--- config.mk ---
export PLATFORM = asap7
export DESIGN_NAME = stepped_counter_bank
export DESIGN_NICKNAME = d
export VERILOG_FILES = /design/src/rtl/stepped_counter_pkg.sv /design/src/rtl/stepped_counter_ch.sv /design/src/rtl/stepped_counter_bank.sv
export SDC_FILE = /design/constraint.sdc
export NUM_CORES = 1
export LEC_CHECK = 0
export BUFFER_PORTS_ARGS = -buffer_cell BUFx2_ASAP7_75t_R
export CORE_MARGIN = 1
export CORE_UTILIZATION = 46
export CORNER = TC
export DETAILED_ROUTE_END_ITERATION = 6
export HOLD_SLACK_MARGIN = 15.0
export MAX_ROUTING_LAYER = M5
export PLACE_DENSITY = 0.65
export SETUP_SLACK_MARGIN = 10.0
export SLEW_MARGIN = 20
export SYNTH_ARGS = -nofsm -noshare
export SYNTH_HDL_FRONTEND = slang
export SYNTH_SLANG_ARGS = --single-unit
--- constraint.sdc ---
# times in ps, capacitances in fF
create_clock -name clk -period 565 [get_ports clk]
set_input_delay 0 -clock clk [delete_from_list [all_inputs] [get_ports clk]]
set_output_delay 0 -clock clk [all_outputs]
set_load 0.5 [all_outputs]
--- src/rtl/stepped_counter_pkg.sv ---
// stepped_counter_pkg: shared encodings and CTRL field layout helpers for the
// stepped counter bank (limit modes, config addresses, field bit offsets).
package stepped_counter_pkg;

  // Limit behaviour of a channel; code 3 behaves like WRAP.
  typedef enum logic [1:0] {
    MODE_WRAP     = 2'd0,
    MODE_SAT      = 2'd1,
    MODE_BOUNCE   = 2'd2,
    MODE_WRAP_ALT = 2'd3
  } mode_e;

  // Config register addresses; address 3 is reserved and ignored.
  localparam logic [1:0] ADDR_CTRL  = 2'd0;
  localparam logic [1:0] ADDR_DIV   = 2'd1;
  localparam logic [1:0] ADDR_VALUE = 2'd2;

  // CTRL layout: [0] en, then tsel, step, dir, mode packed upward.
  function automatic int unsigned ctrl_en_bit();
    return 0;
  endfunction

  function automatic int unsigned ctrl_tsel_lsb();
    return 1;
  endfunction

  function automatic int unsigned ctrl_step_lsb(int unsigned tsw);
    return tsw + 1;
  endfunction

  function automatic int unsigned ctrl_dir_bit(int unsigned tsw, int unsigned sw);
    return tsw + sw + 1;
  endfunction

  function automatic int unsigned ctrl_mode_lsb(int unsigned tsw, int unsigned sw);
    return tsw + sw + 2;
  endfunction

  function automatic int unsigned max3(int unsigned a, int unsigned b, int unsigned c);
    int unsigned m;
    m = (a > b) ? a : b;
    return (m > c) ? m : c;
  endfunction

endpackage

--- src/rtl/stepped_counter_ch.sv ---
// stepped_counter_ch: one counter channel -- config registers, strobe divider
// and limit-aware next-value logic.
// Ports:
//   clk, rst_n          clock, async active-low reset
//   strobe_i            selected prescaler tap (already muxed by the top)
//   ctrl_we_i/div_we_i/val_we_i  per-register write strobes
//   wdata_i             config write data
//   tsel_o              current tap select, drives the top-level tap mux
//   ctr_o               counter value
//   tick_o, lim_o       one-cycle update / limit-event pulses
module stepped_counter_ch
  import stepped_counter_pkg::*;
#(
  parameter int unsigned CW   = 8,
  parameter int unsigned SW   = 4,
  parameter int unsigned TSW  = 3,
  parameter int unsigned DIVW = 8,
  parameter int unsigned WDW  = 16
) (
  input  logic            clk,
  input  logic            rst_n,
  input  logic            strobe_i,
  input  logic            ctrl_we_i,
  input  logic            div_we_i,
  input  logic            val_we_i,
  input  logic [WDW-1:0]  wdata_i,
  output logic [TSW-1:0]  tsel_o,
  output logic [CW-1:0]   ctr_o,
  output logic            tick_o,
  output logic            lim_o
);

  localparam int unsigned EN_BIT    = ctrl_en_bit();
  localparam int unsigned TSEL_LSB  = ctrl_tsel_lsb();
  localparam int unsigned TSEL_MSB  = TSEL_LSB + TSW - 1;
  localparam int unsigned STEP_LSB  = ctrl_step_lsb(TSW);
  localparam int unsigned STEP_MSB  = STEP_LSB + SW - 1;
  localparam int unsigned DIR_BIT   = ctrl_dir_bit(TSW, SW);
  localparam int unsigned MODE_LSB  = ctrl_mode_lsb(TSW, SW);
  localparam int unsigned MODE_MSB  = MODE_LSB + 1;

  logic            en_q, en_d;
  logic [TSW-1:0]  tsel_q, tsel_d;
  logic [SW-1:0]   step_q, step_d;
  logic            dir_q, dir_d;
  mode_e           mode_q, mode_d;
  logic [DIVW-1:0] div_q, div_d;
  logic [DIVW-1:0] div_cnt_q, div_cnt_d;
  logic [CW-1:0]   ctr_q, ctr_d;
  logic            tick_q, tick_d;
  logic            lim_q, lim_d;

  logic            fire_c;
  logic [CW:0]     step_ext_c;
  logic [CW:0]     sum_c;
  logic            ovf_c;
  logic [CW-1:0]   bound_c;
  logic [CW-1:0]   nxt_c;
  logic            nxt_lim_c;
  logic            nxt_flip_c;
  logic            unused_wdata_c;

  // Upper write-data bits are not part of any register in this channel.
  assign unused_wdata_c = ^wdata_i;

  // Candidate next value; the extra top bit flags carry/borrow.
  always_comb begin : next_value
    step_ext_c = (CW+1)'(step_q);
    sum_c      = dir_q ? ({1'b0, ctr_q} - step_ext_c) : ({1'b0, ctr_q} + step_ext_c);
    ovf_c      = sum_c[CW];
    bound_c    = dir_q ? '0 : '1;
    nxt_c      = sum_c[CW-1:0];
    nxt_lim_c  = ovf_c;
    nxt_flip_c = 1'b0;
    case (mode_q)
      MODE_SAT: begin
        // A hit only counts when the clamp actually moves the value.
        if (ovf_c) begin
          nxt_c     = bound_c;
          nxt_lim_c = (ctr_q != bound_c);
        end
      end
      MODE_BOUNCE: begin
        if (ovf_c) begin
          nxt_c      = bound_c;
          nxt_lim_c  = 1'b1;
          nxt_flip_c = 1'b1;
        end
      end
      default: ;
    endcase
  end

  // Divider, update and config-write merging.
  always_comb begin : next_state
    en_d      = en_q;
    tsel_d    = tsel_q;
    step_d    = step_q;
    dir_d     = dir_q;
    mode_d    = mode_q;
    div_d     = div_q;
    div_cnt_d = div_cnt_q;
    ctr_d     = ctr_q;
    tick_d    = 1'b0;
    lim_d     = 1'b0;

    fire_c = en_q && strobe_i && (div_cnt_q == div_q);

    if (en_q && strobe_i) begin
      div_cnt_d = fire_c ? '0 : div_cnt_q + DIVW'(1);
    end

    if (fire_c) begin
      ctr_d  = nxt_c;
      dir_d  = dir_q ^ nxt_flip_c;
      tick_d = 1'b1;
      lim_d  = nxt_lim_c;
    end

    // A VALUE write discards the whole update except its tick.
    if (val_we_i) begin
      ctr_d = wdata_i[CW-1:0];
      lim_d = 1'b0;
      dir_d = dir_q;
    end

    // Update above used the old CTRL; the new one lands afterwards.
    if (ctrl_we_i) begin
      en_d   = wdata_i[EN_BIT];
      tsel_d = wdata_i[TSEL_MSB:TSEL_LSB];
      step_d = wdata_i[STEP_MSB:STEP_LSB];
      dir_d  = wdata_i[DIR_BIT];
      mode_d = mode_e'(wdata_i[MODE_MSB:MODE_LSB]);
    end

    if (div_we_i) begin
      div_d     = wdata_i[DIVW-1:0];
      div_cnt_d = '0;
    end
  end

  always_ff @(posedge clk or negedge rst_n) begin : regs
    if (!rst_n) begin
      en_q      <= 1'b0;
      tsel_q    <= '0;
      step_q    <= SW'(1);
      dir_q     <= 1'b0;
      mode_q    <= MODE_WRAP;
      div_q     <= '0;
      div_cnt_q <= '0;
      ctr_q     <= '0;
      tick_q    <= 1'b0;
      lim_q     <= 1'b0;
    end else begin
      en_q      <= en_d;
      tsel_q    <= tsel_d;
      step_q    <= step_d;
      dir_q     <= dir_d;
      mode_q    <= mode_d;
      div_q     <= div_d;
      div_cnt_q <= div_cnt_d;
      ctr_q     <= ctr_d;
      tick_q    <= tick_d;
      lim_q     <= lim_d;
    end
  end

  assign tsel_o = tsel_q;
  assign ctr_o  = ctr_q;
  assign tick_o = tick_q;
  assign lim_o  = lim_q;

endmodule

--- src/rtl/stepped_counter_bank.sv ---
// stepped_counter_bank: NCH independent stepped counters driven from a shared
// prescaler tap bus, configured at runtime through a small write port.
// Ports:
//   clk, rst_n     clock, async active-low reset
//   taps           one-cycle strobes from the shared prescaler
//   cfg_we         config write strobe
//   cfg_ch         target channel
//   cfg_addr       0=CTRL, 1=DIV, 2=VALUE, 3=reserved
//   cfg_wdata      write data
//   ctr_flat       counter values, channel i at [i*CW +: CW]
//   tick_o, lim_o  per-channel update / limit-event pulses
module stepped_counter_bank
  import stepped_counter_pkg::*;
#(
  parameter  int unsigned NCH   = 4,
  parameter  int unsigned CW    = 8,
  parameter  int unsigned SW    = 4,
  parameter  int unsigned NTAPS = 6,
  parameter  int unsigned DIVW  = 8,
  parameter  int unsigned TSW   = 3,
  localparam int unsigned CHW   = (NCH > 1) ? $clog2(NCH) : 1,
  localparam int unsigned WDW   = max3(CW, DIVW, 16)
) (
  input  logic                clk,
  input  logic                rst_n,
  input  logic [NTAPS-1:0]    taps,
  input  logic                cfg_we,
  input  logic [CHW-1:0]      cfg_ch,
  input  logic [1:0]          cfg_addr,
  input  logic [WDW-1:0]      cfg_wdata,
  output logic [NCH*CW-1:0]   ctr_flat,
  output logic [NCH-1:0]      tick_o,
  output logic [NCH-1:0]      lim_o
);

  for (genvar g = 0; g < NCH; g++) begin : g_ch
    logic [TSW-1:0] tsel;
    logic           strobe_c;
    logic           sel_c;

    // Tap mux; a select beyond the bus width yields no strobe (stalled).
    always_comb begin : tap_mux
      strobe_c = 1'b0;
      for (int unsigned t = 0; t < NTAPS; t++) begin
        if (tsel == TSW'(t)) strobe_c = taps[t];
      end
    end

    assign sel_c = cfg_we && (cfg_ch == CHW'(g));

    stepped_counter_ch #(
      .CW   (CW),
      .SW   (SW),
      .TSW  (TSW),
      .DIVW (DIVW),
      .WDW  (WDW)
    ) u_ch (
      .clk       (clk),
      .rst_n     (rst_n),
      .strobe_i  (strobe_c),
      .ctrl_we_i (sel_c && (cfg_addr == ADDR_CTRL)),
      .div_we_i  (sel_c && (cfg_addr == ADDR_DIV)),
      .val_we_i  (sel_c && (cfg_addr == ADDR_VALUE)),
      .wdata_i   (cfg_wdata),
      .tsel_o    (tsel),
      .ctr_o     (ctr_flat[g*CW +: CW]),
      .tick_o    (tick_o[g]),
      .lim_o     (lim_o[g])
    );
  end

endmodule

--- asap7_excerpts/config.mk ---
# Some lines of asap7/config.mk
# The design's config.mk overrides what is set with ?=.
export DONT_USE_CELLS          = *x1p*_ASAP7* *xp*_ASAP7*
export DONT_USE_CELLS          += SDF* ICG*
export IO_PLACER_H             ?= M4
export IO_PLACER_V             ?= M5
export MIN_ROUTING_LAYER       ?= M2
export MIN_CLK_ROUTING_LAYER   ?= M4
export MAX_ROUTING_LAYER       ?= M7
--- asap7_excerpts/tech.lef ---
# Some lines of asap7/lef/asap7_tech_1x_201209.lef
LAYER M1
  TYPE ROUTING ;
  DIRECTION VERTICAL ;
  PITCH 0.036 ;
  WIDTH 0.018 ;
END M1
LAYER M2
  TYPE ROUTING ;
  DIRECTION HORIZONTAL ;
  WIDTH 0.018 ;
  PITCH 0.045 0.036 ;
END M2
LAYER M3
  TYPE ROUTING ;
  DIRECTION VERTICAL ;
  PITCH 0.036 ;
  WIDTH 0.018 ;
END M3
LAYER M4
  TYPE ROUTING ;
  DIRECTION HORIZONTAL ;
  PITCH 0.048 ;
  WIDTH 0.024 ;
END M4
LAYER M5
  TYPE ROUTING ;
  DIRECTION VERTICAL ;
  PITCH 0.048 ;
  WIDTH 0.024 ;
END M5
LAYER M6
  TYPE ROUTING ;
  DIRECTION HORIZONTAL ;
  PITCH 0.064 ;
  WIDTH 0.032 ;
END M6
LAYER M7
  TYPE ROUTING ;
  DIRECTION VERTICAL ;
  PITCH 0.064 ;
  WIDTH 0.032 ;
  TYPE ROUTING ;
  DIRECTION VERTICAL ;
END M7
# Some lines of asap7/lef/asap7sc7p5t_28_R_1x_220121a.lef
SITE asap7sc7p5t
  CLASS CORE ;
  SIZE 0.054 BY 0.270 ;
END asap7sc7p5t
--- asap7_excerpts/setRC.tcl ---
# Some lines of asap7/setRC.tcl
# Resistance in kohm and capacitance in fF, per um of wire. Final timing uses extracted values instead.
set_layer_rc -layer M2 -resistance 4.62311E-02 -capacitance 1.84542E-01
set_layer_rc -layer M3 -resistance 3.63251E-02 -capacitance 1.53955E-01
set_layer_rc -layer M4 -resistance 2.03083E-02 -capacitance 1.89434E-01
set_layer_rc -layer M5 -resistance 1.93005E-02 -capacitance 1.71593E-01
set_layer_rc -layer M6 -resistance 1.18619E-02 -capacitance 1.76146E-01
set_layer_rc -layer M7 -resistance 1.25311E-02 -capacitance 1.47030E-01
set_wire_rc -signal -resistance 3.23151E-02 -capacitance 1.73323E-01
set_wire_rc -clock -resistance 5.13971E-02 -capacitance 1.44549E-01
--- asap7_excerpts/cells.lib ---
/* An excerpt, not the whole library; the values are those that the flow read. Cells: for some kinds
   of gate, the type with the most total area after synthesis of run 1. It also covers part of the
   worst setup path after layout of run 1. Some of that path's arcs have their delay table, in full.
   Of an arc's conditions, only those that set its delay on the path are kept. Further tables are
   examples, with their first few index points only. All files have the units and conditions of the
   first. Other cells, attributes and tables are omitted. */
/* asap7/lib/NLDM/asap7sc7p5t_AO_RVT_TT_nldm_211120.lib.gz */
library (asap7sc7p5t_AO_RVT_TT_nldm_211120) {
  delay_model : table_lookup;
  capacitive_load_unit (1,ff);
  leakage_power_unit : "1pW";
  time_unit : "1ps";
  voltage_unit : "1V";
  nom_temperature : 25;
  nom_voltage : 0.7;
  operating_conditions (PVT_0P7V_25C) {
    process : 1;
    temperature : 25;
    voltage : 0.7;
  }
  cell (AO21x1_ASAP7_75t_R) {
    area : 0.08748;
    leakage_power () {
      value : 121.333;
    }
    pin (Y) {
      direction : output;
      function : "(A1 * A2) + (B)";
    }
    pin (A1) {
      direction : input;
      capacitance : 0.556025;
    }
    pin (A2) {
      direction : input;
      capacitance : 0.57002;
    }
    pin (B) {
      direction : input;
      capacitance : 0.570737;
    }
  }
}
/* asap7/lib/NLDM/asap7sc7p5t_SEQ_RVT_TT_nldm_220123.lib */
library (asap7sc7p5t_SEQ_RVT_TT_nldm_220123) {
  power_lut_template (passive_power_template_7x1) {
    variable_1 : input_transition_time;
  }
  cell (DFFASRHQNx1_ASAP7_75t_R) {
    area : 0.37908;
    leakage_power () {
      value : 288.555;
    }
    pin (QN) {
      direction : output;
      function : "IQN";
    }
    pin (CLK) {
      direction : input;
      capacitance : 0.462899;
      internal_power () {
        when : "(!D * !RESETN * !SETN * !QN)";
        rise_power (passive_power_template_7x1) {
          index_1 ("5, 10");
          values ( \
            "0.267014, 0.264108" \
          );
        }
      }
    }
    pin (D) {
      direction : input;
      capacitance : 0.561679;
    }
    pin (RESETN) {
      direction : input;
      capacitance : 0.73979;
    }
    pin (SETN) {
      direction : input;
      capacitance : 1.07945;
    }
    ff (IQN,IQNN) {
      clear : "!SETN";
      clocked_on : "CLK";
      next_state : "!D";
      preset : "!RESETN";
    }
  }
}
/* asap7/lib/NLDM/asap7sc7p5t_SIMPLE_RVT_TT_nldm_211120.lib.gz */
library (asap7sc7p5t_SIMPLE_RVT_TT_nldm_211120) {
  lu_table_template (delay_template_7x7_x1) {
    variable_1 : input_net_transition;
    variable_2 : total_output_net_capacitance;
  }
  cell (FAx1_ASAP7_75t_R) {
    area : 0.20412;
    pin (CON) {
      direction : output;
      function : "(!A * !B) + (!A * !CI) + (!B * !CI)";
      timing () {
        related_pin : "B";
        timing_sense : negative_unate;
        timing_type : combinational;
        when : "(A * !CI)";
        cell_fall (delay_template_7x7_x1) {
          index_1 ("5, 10, 20, 40, 80, 160, 320");
          index_2 ("0.72, 1.44, 2.88, 5.76, 11.52, 23.04, 46.08");
          values ( \
            "15.7231, 19.987, 28.323, 44.902, 77.5839, 142.936, 273.584", \
            "17.213, 21.5257, 29.8683, 46.3445, 79.1038, 144.464, 275.067", \
            "20.4718, 24.7767, 33.1976, 49.7263, 82.5857, 147.902, 278.431", \
            "26.1427, 31.0518, 39.6323, 56.3047, 89.08, 154.502, 285.005", \
            "34.0301, 40.6195, 51.7009, 69.926, 102.826, 168.187, 298.465", \
            "44.0938, 53.0143, 67.971, 91.7426, 129.305, 194.483, 325.21", \
            "56.9981, 68.8583, 88.4316, 121.075, 171.821, 248.868, 379.716" \
          );
        }
      }
    }
    pin (SN) {
      direction : output;
      function : "(A * B * !CI) + (A * !B * CI) + (!A * B * CI) + (!A * !B * !CI)";
    }
    pin (A) {
      direction : input;
      capacitance : 1.82696;
    }
    pin (B) {
      direction : input;
      capacitance : 1.99671;
    }
    pin (CI) {
      direction : input;
      capacitance : 1.49446;
    }
  }
  cell (OR2x4_ASAP7_75t_R) {
    area : 0.11664;
    pin (Y) {
      direction : output;
      function : "(A) + (B)";
      timing () {
        related_pin : "B";
        timing_sense : positive_unate;
        timing_type : combinational;
        cell_fall (delay_template_7x7_x1) {
          index_1 ("5, 10, 20, 40, 80, 160, 320");
          index_2 ("2.88, 5.76, 11.52, 23.04, 46.08, 92.16, 184.32");
          values ( \
            "32.1804, 36.24, 42.7448, 53.6293, 73.3735, 111.367, 186.728", \
            "33.5652, 37.616, 44.1244, 55.0322, 74.7748, 112.753, 188.15", \
            "36.6373, 40.6862, 47.1933, 58.1462, 77.8886, 115.896, 191.301", \
            "43.3626, 47.377, 53.9267, 64.8763, 84.4964, 122.482, 197.839", \
            "54.5852, 58.7433, 65.3198, 76.3586, 96.0588, 133.977, 209.258", \
            "70.1077, 74.5642, 81.5169, 92.7252, 112.744, 150.551, 225.86", \
            "90.7191, 95.7671, 103.267, 115.017, 135.259, 173.323, 248.584" \
          );
        }
      }
    }
    pin (A) {
      direction : input;
      capacitance : 0.505422;
    }
    pin (B) {
      direction : input;
      capacitance : 0.519953;
    }
  }
  cell (XNOR2x2_ASAP7_75t_R) {
    area : 0.16038;
    leakage_power () {
      value : 236.537;
    }
    pin (Y) {
      direction : output;
      function : "(A * B) + (!A * !B)";
      timing () {
        related_pin : "B";
        timing_sense : positive_unate;
        timing_type : combinational;
        when : "A";
        cell_rise (delay_template_7x7_x1) {
          index_1 ("5, 10, 20, 40, 80, 160, 320");
          index_2 ("1.44, 2.88, 5.76, 11.52, 23.04, 46.08, 92.16");
          values ( \
            "22.3553, 26.1395, 32.61, 44.4656, 67.4577, 113.131, 204.299", \
            "23.8582, 27.6292, 34.0974, 45.9548, 68.9524, 114.627, 205.796", \
            "27.1661, 30.9165, 37.3785, 49.2335, 72.2339, 117.911, 209.079", \
            "33.0188, 36.8211, 43.2759, 55.1543, 78.1709, 123.862, 215.042", \
            "41.1439, 45.0216, 51.5942, 63.5779, 86.7565, 132.376, 223.508", \
            "52.2915, 56.4018, 63.1445, 75.1174, 98.0915, 144.059, 235.277", \
            "66.4744, 71.0558, 78.2856, 90.4357, 113.369, 159.322, 250.654" \
          );
        }
      }
    }
    pin (A) {
      direction : input;
      capacitance : 0.972655;
    }
    pin (B) {
      direction : input;
      capacitance : 0.940348;
    }
  }
}
Yosys cells after proc, flatten, opt, wreduce, memory -nomap -nowiden
Index checks and enable logic that the tools add are counted.
{ "classes": {"n_addsub": 12, "eq_ne": 45, "mux": 100, "bitwise": 4, "reduce_logical": 50} }
{ "op_table": {"columns": ["op", "n"], "rows": [
  ["$mux W8", 32],
  ["$mux W1", 60],
  ["$add A8 B4 Y9", 4],
  ["$mux W9", 4],
  ["$sub A8 B4 Y9", 4],
  ["$add A8 B1 Y8 const B", 4],
  ["$eq A8 B8 Y1", 4],
  ["$ne A8 B8 Y1", 4],
  ["$eq A3 B2 Y1 const B", 8],
  ["$eq A3 B3 Y1 const B", 8],
  ["$logic_and A1 B1 Y1", 24],
  ["$reduce_bool A2 Y1", 12],
  ["$eq A2 B2 Y1 const B", 7],
  ["$eq A2 B1 Y1 const B", 6],
  ["$eq A3 B1 Y1 const B", 4],
  ["$logic_not A3 Y1", 4],
  ["$ne A2 B1 Y1 const B", 4],
  ["$pmux W1 S2", 4],
  ["$reduce_and A2 Y1", 4],
  ["$reduce_or A2 Y1", 4],
  ["$logic_not A2 Y1", 2],
  ["$xor A1 B1 Y1", 4]
]} }
{ "word_totals": {"register_bits": 148, "in_bits": 29, "out_inout_bits": 40, "wordCells": 251} }

Logic depth before layout (Yosys ltp)
Gate-level depths: netlist of run 1.
{ "depth": {"ltp_word": 12, "depth_mapped": 14, "mapped_depth_nobuf": 13} }

Modules after synthesis
From an unflattened synthesis of run 1, not the netlist that was laid out.
{ "unflattened": {"hier_cells": 1107, "hier_area_um2": 148.191} }
{ "modules_own_cells": {"columns": ["module", "instances", "cells_each", "area_each_um2", "seq_area_each_um2"], "rows": [
  ["stepped_counter_ch", 4, 260, 35.648, 14.026],
  ["stepped_counter_bank", 1, 67, 5.599, 0.000]
]} }

Worst setup path after synthesis of run 1
Ideal clock, no wire load.
{ "synth_timing": {"kind": "register to register", "from": "register g_ch[1].u_ch.step_q[0]", "to": "register g_ch[1].u_ch.ctr_q[7]", "setup_ps": 19.0, "t_arrival_ps": 429.4, "required_time_ps": 546.0, "slack_ps": 116.6, "path_stages_with_launch": 12, "n_path_buf": 0, "synth_period_minus_slack_ps": 448.4, "cell_sequence": "DFFASRHQNx1 > INVx1 > NAND2x1 > XNOR2x2 > FAx1 > OR2x4 > OA211x2 > MAJx2 > OR4x2 > OAI21x1 > AO22x1 > AO31x2"} }
{ "synth_via": {"elab_chain_len": 6, "elab_cells_between_ends": 7, "classes_between": "2 x add/sub; 5 x mux"} }
{ "synth_lines": {"columns": ["element", "line_no", "source"], "rows": [
  ["from (decl)", "stepped_counter_ch.sv:44", "logic [SW-1:0] step_q, step_d;"],
  ["from (signal assigned)", "stepped_counter_ch.sv:157", "step_q <= step_d;"],
  ["$add A8 B4 Y9 / $sub A8 B4 Y9 (equally long branches)", "stepped_counter_ch.sv:69", "sum_c = dir_q ? ({1'b0, ctr_q} - step_ext_c) : ({1'b0, ctr_q} + step_ext_c);"],
  ["$mux W9 *", "stepped_counter_ch.sv:69", null],
  ["$mux W8", "stepped_counter_ch.sv:78, stepped_counter_ch.sv:84", null],
  ["$mux W8 *", null, null],
  ["$mux W8 *", "stepped_counter_ch.sv:113", "if (fire_c) begin"],
  ["$mux W8 *", "stepped_counter_ch.sv:121", "if (val_we_i) begin"],
  ["to (signal assigned)", "stepped_counter_ch.sv:162", "ctr_q <= ctr_d;"],
  ["to (decl)", "stepped_counter_ch.sv:49", "logic [CW-1:0] ctr_q, ctr_d;"]
]} }
Mark *: on every way between the ends. The rest lies on a longest branch, timed or not. The select of a mux whose other input is x is not followed.
A chain may end at the register's enable or synchronous reset.

Worst setup path after layout of run 1
{ "layout_timing": {"from": "register g_ch[1].u_ch.dir_q", "to": "register g_ch[1].u_ch.ctr_q[7]"} }
{ "layout_via": {"elab_chain_len": 5, "elab_cells_between_ends": 6, "classes_between": "6 x mux"} }
{ "layout_lines": {"columns": ["element", "line_no", "source"], "rows": [
  ["from (decl)", "stepped_counter_ch.sv:45", "logic dir_q, dir_d;"],
  ["from (signal assigned)", "stepped_counter_ch.sv:158", "dir_q <= dir_d;"],
  ["$mux W9 / $mux W8 (equally long branches)", "stepped_counter_ch.sv:69, stepped_counter_ch.sv:71", null],
  ["$mux W8", "stepped_counter_ch.sv:78, stepped_counter_ch.sv:84", null],
  ["$mux W8 *", null, null],
  ["$mux W8 *", "stepped_counter_ch.sv:113", null],
  ["$mux W8 *", "stepped_counter_ch.sv:121", null]
]} }
Marked as above.

Use of the excerpt's cells after synthesis of run 1
{ "synth_cells_by_type": {"columns": ["cell_type", "n", "total_area_um2"], "rows": [
  ["DFFASRHQNx1", 148, 56.104],
  ["XNOR2x2", 64, 10.264],
  ["AO21x1", 115, 10.060],
  ["FAx1", 8, 1.633],
  ["OR2x4", 1, 0.117],
  ["types not in the excerpt (42)", 725, 68.380],
  ["total", 1061, 146.558]
]} }

Slew, load and delay along the final worst setup path of run 1
With extracted wires. A load is pins plus wire; the timer also models wire resistance, so a delay can differ from the table's value at that load.
{ "layout_path_start": {"kind": "register to register", "launch_clk_at_ps": 85.9} }
{ "layout_path_arcs": {"columns": ["cell_type", "pins", "edge_in_out", "wire_delay_in_ps", "input_slew_ps", "fanout", "output_load_fF", "arc_delay_ps", "t_out_ps"], "rows": [
  ["DFFASRHQNx1", "CLK->QN", "rise->fall", 0.0, 17.0, 7, 8.13, 92.9, 178.9],
  ["NAND2x1", "A->Y", "fall->rise", 1.6, 75.4, 1, 1.01, 30.4, 210.9],
  ["XNOR2x2", "B->Y", "rise->rise", 0.1, 30.3, 1, 2.05, 31.7, 242.7],
  ["FAx1", "B->CON", "rise->fall", 0.1, 15.9, 4, 2.46, 29.3, 272.2],
  ["OR2x4", "B->Y", "fall->fall", 0.1, 45.1, 1, 0.46, 41.4, 313.7],
  ["OA211x2", "C->Y", "fall->fall", 0.0, 11.4, 1, 1.27, 38.6, 352.3],
  ["MAJx2", "C->Y", "fall->fall", 0.2, 14.8, 7, 6.81, 41.0, 393.5],
  ["OR4x2", "C->Y", "fall->fall", 0.8, 32.4, 4, 4.38, 58.5, 452.8],
  ["OAI21x1", "A1->Y", "fall->rise", 0.8, 29.8, 7, 5.12, 35.5, 489.0],
  ["AO22x1", "B2->Y", "rise->rise", 0.5, 54.2, 1, 0.94, 33.8, 523.3],
  ["AO31x2", "B->Y", "rise->rise", 0.0, 15.3, 1, 0.60, 24.1, 547.4]
]} }
{ "layout_path_end": {"t_arrival_ps": 547.5, "required_time_ps": 629.7, "slack_ps": 82.2} }

==> results of run 1 <==
[what timing repair did]
item                                    in CTS  in global routing
endpoints found under the hold margin      179                  3
endpoints found under the setup margin       0                  0
hold buffers                                87                  2
[cell type report]
cell class / instances / area, µm² / area share
multi-input cells: 747 / 81.3 / 0.480
tie cells: 148 / 6.47 / 0.0382
repair buffers: 155 / 11.5 / 0.0677
well taps: 130 / 3.79 / 0.0224
clock buffers: 23 / 4.53 / 0.0267
clock inverters: 7 / 0.933 / 0.00550
flip-flops and latches: 148 / 56.1 / 0.331
inverters: 110 / 4.87 / 0.0287
[cells by family after synthesis]
group / count (synthesis) / synth area share
adder cells (fa/ha/maj): 11 / 0.0138
AO/OA/AOI/OAI: 263 / 0.196
XOR/XNOR: 96 / 0.105
other: 1 / 0.000298
buffers and inverters: 165 / 0.0619
flip-flops: 148 / 0.383
AND/OR/NAND/NOR: 377 / 0.240
[report_power, final]
group | switching (mW) | internal, mW
combinational | 0.321 | 0.477
sequential | 0.143 | 0.401
clock | 0.129 | 0.172
total | 0.593 | 1.05
[synthesized netlist by cell type, drive strengths merged]
master       n  area, µm²
AND4        20       2.06
AO221       10       1.47
TIEHI        1     0.0437
NOR2        63       5.51
NAND2       77       6.74
OA211        8      0.933
OA21        57       5.82
INV        110       4.87
NAND3        6      0.962
MAJ          3      0.394
AO21       115       10.1
XOR2        31       4.97
FA           8       1.63
AO31         3      0.700
OR2         14       1.25
AND2        69       6.27
AND3        44       3.86
OA22         1      0.146
OAI21       22       2.57
AO22        13       1.71
XNOR2       65       10.4
OR3         48       4.20
NOR3         1      0.160
AO222        2      0.350
AO32        12       1.40
OR5          6      0.700
AOI21        5      0.583
AND5        11       1.63
DFFASRHQN  148       56.1
AOI211       3      0.525
AOI22        3      0.437
AO211        8       1.87
AO33         1      0.146
BUF         55       4.20
OR4         18       1.85
[per-stage QoR]
stage | std cells | power [mW]
CTS | 1466 | 1.65
floorplan | 1208 | 1.23
global route | 1468 | 1.70
global placement | 1349 | 1.32
detailed placement | 1349 | 1.33
finish | 1468 | 1.64
[layer usage]
layer / GRT usage / vias to the layer above / wire, µm
M1: - / 3976 / -
M2: 0.246 / 5993 / 1270
M3: 0.200 / 546 / 1560
M4: 0.0233 / 65 / 284
M5: 0.0200 / 0 / 71
M6: - / 0 / 0
M7: - / - / 0
[tightest hold or removal path, stage by stage]
cell and delay, ps:
BUFx2 15, BUFx2 20, AO21x1 24, NAND2x1 14, AOI211x1 40
[flip-flops by register name (all words and copies together), names as in the netlist]
signal,count
g_ch.u_ch.tsel_o,12
g_ch.u_ch.div_q,32
g_ch.u_ch.tick_o,4
g_ch.u_ch.mode_q,8
g_ch.u_ch.dir_q,4
g_ch.u_ch.div_cnt_q,32
g_ch.u_ch.en_q,4
g_ch.u_ch.ctr_o,32
g_ch.u_ch.step_q,16
g_ch.u_ch.lim_o,4
[final timing paths]
kind / start / endpoint / slack, ps
hold reg to reg: g_ch[2].u_ch.en_q / g_ch[2].u_ch.tick_o / 72
setup / recovery: g_ch[1].u_ch.dir_q / g_ch[1].u_ch.ctr_o[7] / 82
max in group asynchronous: rst_n / g_ch[1].u_ch.step_q[0] / 455
setup reg to reg: g_ch[1].u_ch.dir_q / g_ch[1].u_ch.ctr_o[7] / 82
min in group asynchronous: rst_n / g_ch[0].u_ch.ctr_o[5] / 18
hold / removal: taps[5] / g_ch[2].u_ch.tick_o / 17
==> flow_summary.toml, run 1 <==
[grt]
grt-ovfl-total = 0
grt_pass1_wl_um = 4950
grt_use_total = 0.131
grt_start_max_net_pins = 64
first_global_vias = 9398

[setup_path]
critical_path_class = "reg2reg"
path_delay_family = "compound AO/OA/AOI/OAI gates"
crit_arrival_ps = 547
startpoint_type = "flop"
path_depth = 10
slowest_stage = "DFFASRHQNx1"
crit_fanout = 7
slowest_delay_ps = 93
cp_num_buf_inv = 0
end_kind = "flop"
worstPathCellList = "NAND2x1, XNOR2x2, FAx1, OR2x4, OA211x2, MAJx2, OR4x2, OAI21x1, AO22x1, AO31x2"
r2r_cells = 10
crit_required_ps = 630

[synth]
yosysWarnings = 1
ys_ff_latch = 148
synth_area_um2 = 147
avgSynthCellArea_um2 = 0.138
syn_inst = 1061
seq_area_frac_synth = 0.383
synth.distinct_cells = 47

[clock_network]
cts_tree = "done"
htree_levels = 4
clock_latency_ps = 88
postCtsSetupBuffers = 0
cts_root_buffer = "BUFx4"
clock_path_buffers = 2
cts_buffers = 17
cts.sinks = 148
clk_pin_slew_ps = 17

[finish]
final_common_cell = "BUFx2"
final_cell_mix = "BUFx2 (150), DFFASRHQNx1 (148), TIEHIx1 (148)"
final_area_um2 = 170
fillers = 1679
area_growth_pct = 15.7
diodes = 0
final_core_util = 0.542
nets = 1364
drive_above_1_share = 0.340

[power_and_ir_drop]
power.density_nw_per_um2 = 9700
p_leak_nw = 116
ir_worst_vdd_v = 0.00242

[placed_design]
gp_congestion = 0.632
dpl_cell_area_um2 = 157
dp_hpwl_um = 2190
dpl_worst_slack_ps = 88.6
io_buffers = 63

[floorplan]
dieArea_um2 = 394
die_w_um = 19.8
core-area_um2 = 313
io_pins = 69
rows = 65
start_util = 0.469
dieHeight_um = 19.8

[timing]
fin_crit_ps = 483
rsz0062_at_grt = "false"
finalSetupTns_ps = 0
skew_ps = 7.93
slew_headroom = 0.381
holdWs_ps = 16.5
max_freq_mhz = 2070
period_share = 0.854
final-setup-viol-count = 0
tightest_slew_ps = 198
finalMaxSlewViolations = 0
fin_ws_ps = 82.2
hold_viol = 0

[min_path]
min-delay-path-class = "in2reg"
hold_depth = 5

[route]
wl_per_cell_um = 2.17
num_vias = 10600
drc = 0
routed_wl_um = 3180
dr.pass1.iters = 4
first_iter_violations = 282
viasPerCell = 7.21
ant_nets = 0

[run_status]
status = "finished clean"

[flow_run]
maxCapViolations = 0
(Power assumes the default switching activity.)
==> run 2: changes to the inputs <==
--- a/config.mk
+++ b/config.mk
@@ -6,6 +6,7 @@
 export NUM_CORES = 1
 export LEC_CHECK = 0
 export BUFFER_PORTS_ARGS = -buffer_cell BUFx2_ASAP7_75t_R
+export CORE_ASPECT_RATIO = 2
 export CORE_MARGIN = 1
 export CORE_UTILIZATION = 46
 export CORNER = TC
==> run 2 against run 1 <==
Final area grew 1.4%. Via count shrank 0.95%. Routed wire length grew 4.6%. Final cell count grew 2.5%. Setup slack gained 0.36 ps. Total power grew 5.7%. Sequential cell count is the same. Non-clock buffer count shrank 21. Count of clock-buffer cells in the layout shrank 2. Sequential power is essentially flat.
==> flow_summary.toml, run 2 (synthesis results as in run 1) <==
[setup_path]
worstReg2RegStart = "g_ch[1].u_ch.step_q[0]"
critical_path_class = "reg2reg"
r2r_cells = 11
crit_required_ps = 625
startpoint_type = "flop"
reg2reg_to = "g_ch[1].u_ch.ctr_o[7]"
crit_arrival_ps = 543
end_kind = "flop"
crit_fanout = 7
regToRegSetupSlack_ps = 83

[timing]
rsz0062_at_grt = "false"
finalSetupTns_ps = 0
period_share = 0.854
slew_headroom = 0.414
final-setup-viol-count = 0
tightest_slew_ps = 188
max_freq_mhz = 2070
holdWs_ps = 18.0
finalMaxSlewViolations = 0
hold_viol = 0
fin_crit_ps = 482
skew_ps = 10.4

[route]
wl_per_cell_um = 2.21
num_vias = 10500
routed_wl_um = 3330
first_iter_violations = 215
dr.pass1.iters = 5
viasPerCell = 6.96
ant_nets = 0
drc = 0

[power_and_ir_drop]
power.density_nw_per_um2 = 10100
p_sw_frac = 0.358
p_leak_nw = 118
power_switching_mw = 0.622
ir_worst_vdd_v = 0.00288
power_mw = 1.74
p_comb_frac = 0.461
p_seq_frac = 0.313
clockPowerShare = 0.226
intPower_mw = 1.12

[placed_design]
dp_hpwl_um = 2330
io_buffers = 63
gp_congestion = 0.658
dp_cells = 1404
dpl_cell_area_um2 = 159

[clock_network]
cts_root_buffer = "BUFx8"
postCtsSetupBuffers = 0
clock_latency_ps = 84
htree_levels = 4
cts_tree = "done"
cts.sinks = 148
cts_buffers = 17
cts_hold_buf = 69
clock_path_buffers = 2
clk_pin_slew_ps = 13

[finish]
area_growth_pct = 17.3
diodes = 0
final_cell_mix = "DFFASRHQNx1 (148), TIEHIx1 (148), BUFx2 (130)"
drive_above_1_share = 0.331
final_area_um2 = 172
nets = 1343
stdcell_count = 1505

[floorplan]
rows = 93
dieArea_um2 = 398
core-area_um2 = 316
dieHeight_um = 27.2
start_util = 0.464
die_w_um = 14.6
io_pins = 69

[run_status]
status = "finished clean"

[grt]
first_global_vias = 9645
grt-ovfl-total = 0
grt_start_max_net_pins = 69
grt_pass1_wl_um = 5130
grt_use_total = 0.135

[min_path]
hold-path-endpoint = "g_ch[0].u_ch.ctr_o[6]"
min-delay-path-class = "in2reg"
hold_depth = 5
hold_path_startpoint = "cfg_wdata[6]"

[flow_run]
maxCapViolations = 0
[run 2: changes by cell type in the layout (fill, tap and decap cells not counted), sizes merged]
cell and change:
BUF -23, CKINVDC +1, INV +3
[run 2: worst max-delay path: stages, from the launching register on]
cell	delay [ps]
DFFASRHQNx1	81
INVx1	28
NAND2x1	13
XNOR2x2	33
FAx1	30
OR2x4	42
OA211x2	38
MAJx2	41
OR4x2	58
OAI21x1	37
AO22x1	35
AO31x2	25
[run 2: how the worst max path moves through the flow]
stage,startpoint,end,slack [ps],depth (start not counted)
2_1_floorplan,g_ch[1].u_ch.step_q[0],g_ch[1].u_ch.ctr_o[7],117,11
3_3_place_gp,g_ch[1].u_ch.step_q[0],g_ch[1].u_ch.ctr_o[7],93,11
3_5_place_dp,g_ch[1].u_ch.step_q[0],g_ch[1].u_ch.ctr_o[7],88,11
4_1_cts,g_ch[1].u_ch.step_q[0],g_ch[1].u_ch.ctr_o[7],85,11
5_1_grt,g_ch[1].u_ch.step_q[0],g_ch[1].u_ch.ctr_o[7],67,11
6_report,g_ch[1].u_ch.step_q[0],g_ch[1].u_ch.ctr_o[7],83,11
[run 2: cell type report]
type                    count  area (µm²)
tie cells                 148        6.47
well taps                 186        5.42
multi-input cells         747        81.3
clock inverters            11        1.49
inverters                 110        4.87
fillers                  1783         144
flip-flops and latches    148        56.1
repair buffers            134        10.0
clock buffers              21        6.12
[run 2: through the flow]
step / setup slack [ps] / utilization
after floorplan: 117 / -
after global placement: 92.9 / 0.504
after detailed placement: 88.4 / 0.504
after CTS: 85.1 / 0.544
after global routing: 66.8 / 0.544
final: 82.6 / 0.544
[run 2: power by group through the flow]
| stage | Clock (mW) | Sequential (mW) | Combinational (mW) |
|---|---|---|---|
| floorplan | 0 | 0.503 | 0.728 |
| global placement | 0 | 0.547 | 0.779 |
| detailed placement | 0 | 0.548 | 0.785 |
| CTS | 0.395 | 0.543 | 0.800 |
| global route | 0.407 | 0.553 | 0.837 |
| finish | 0.393 | 0.544 | 0.801 |
[run 2: layer usage]
layer  routed length [µm]  track usage  up-vias
M4                    274       0.0256       52
M5                     49       0.0183        0
M3                   1910        0.245      481
M7                      0            -        -
M6                      0            -        0
M1                      -            -     3936
M2                   1090        0.210     6010
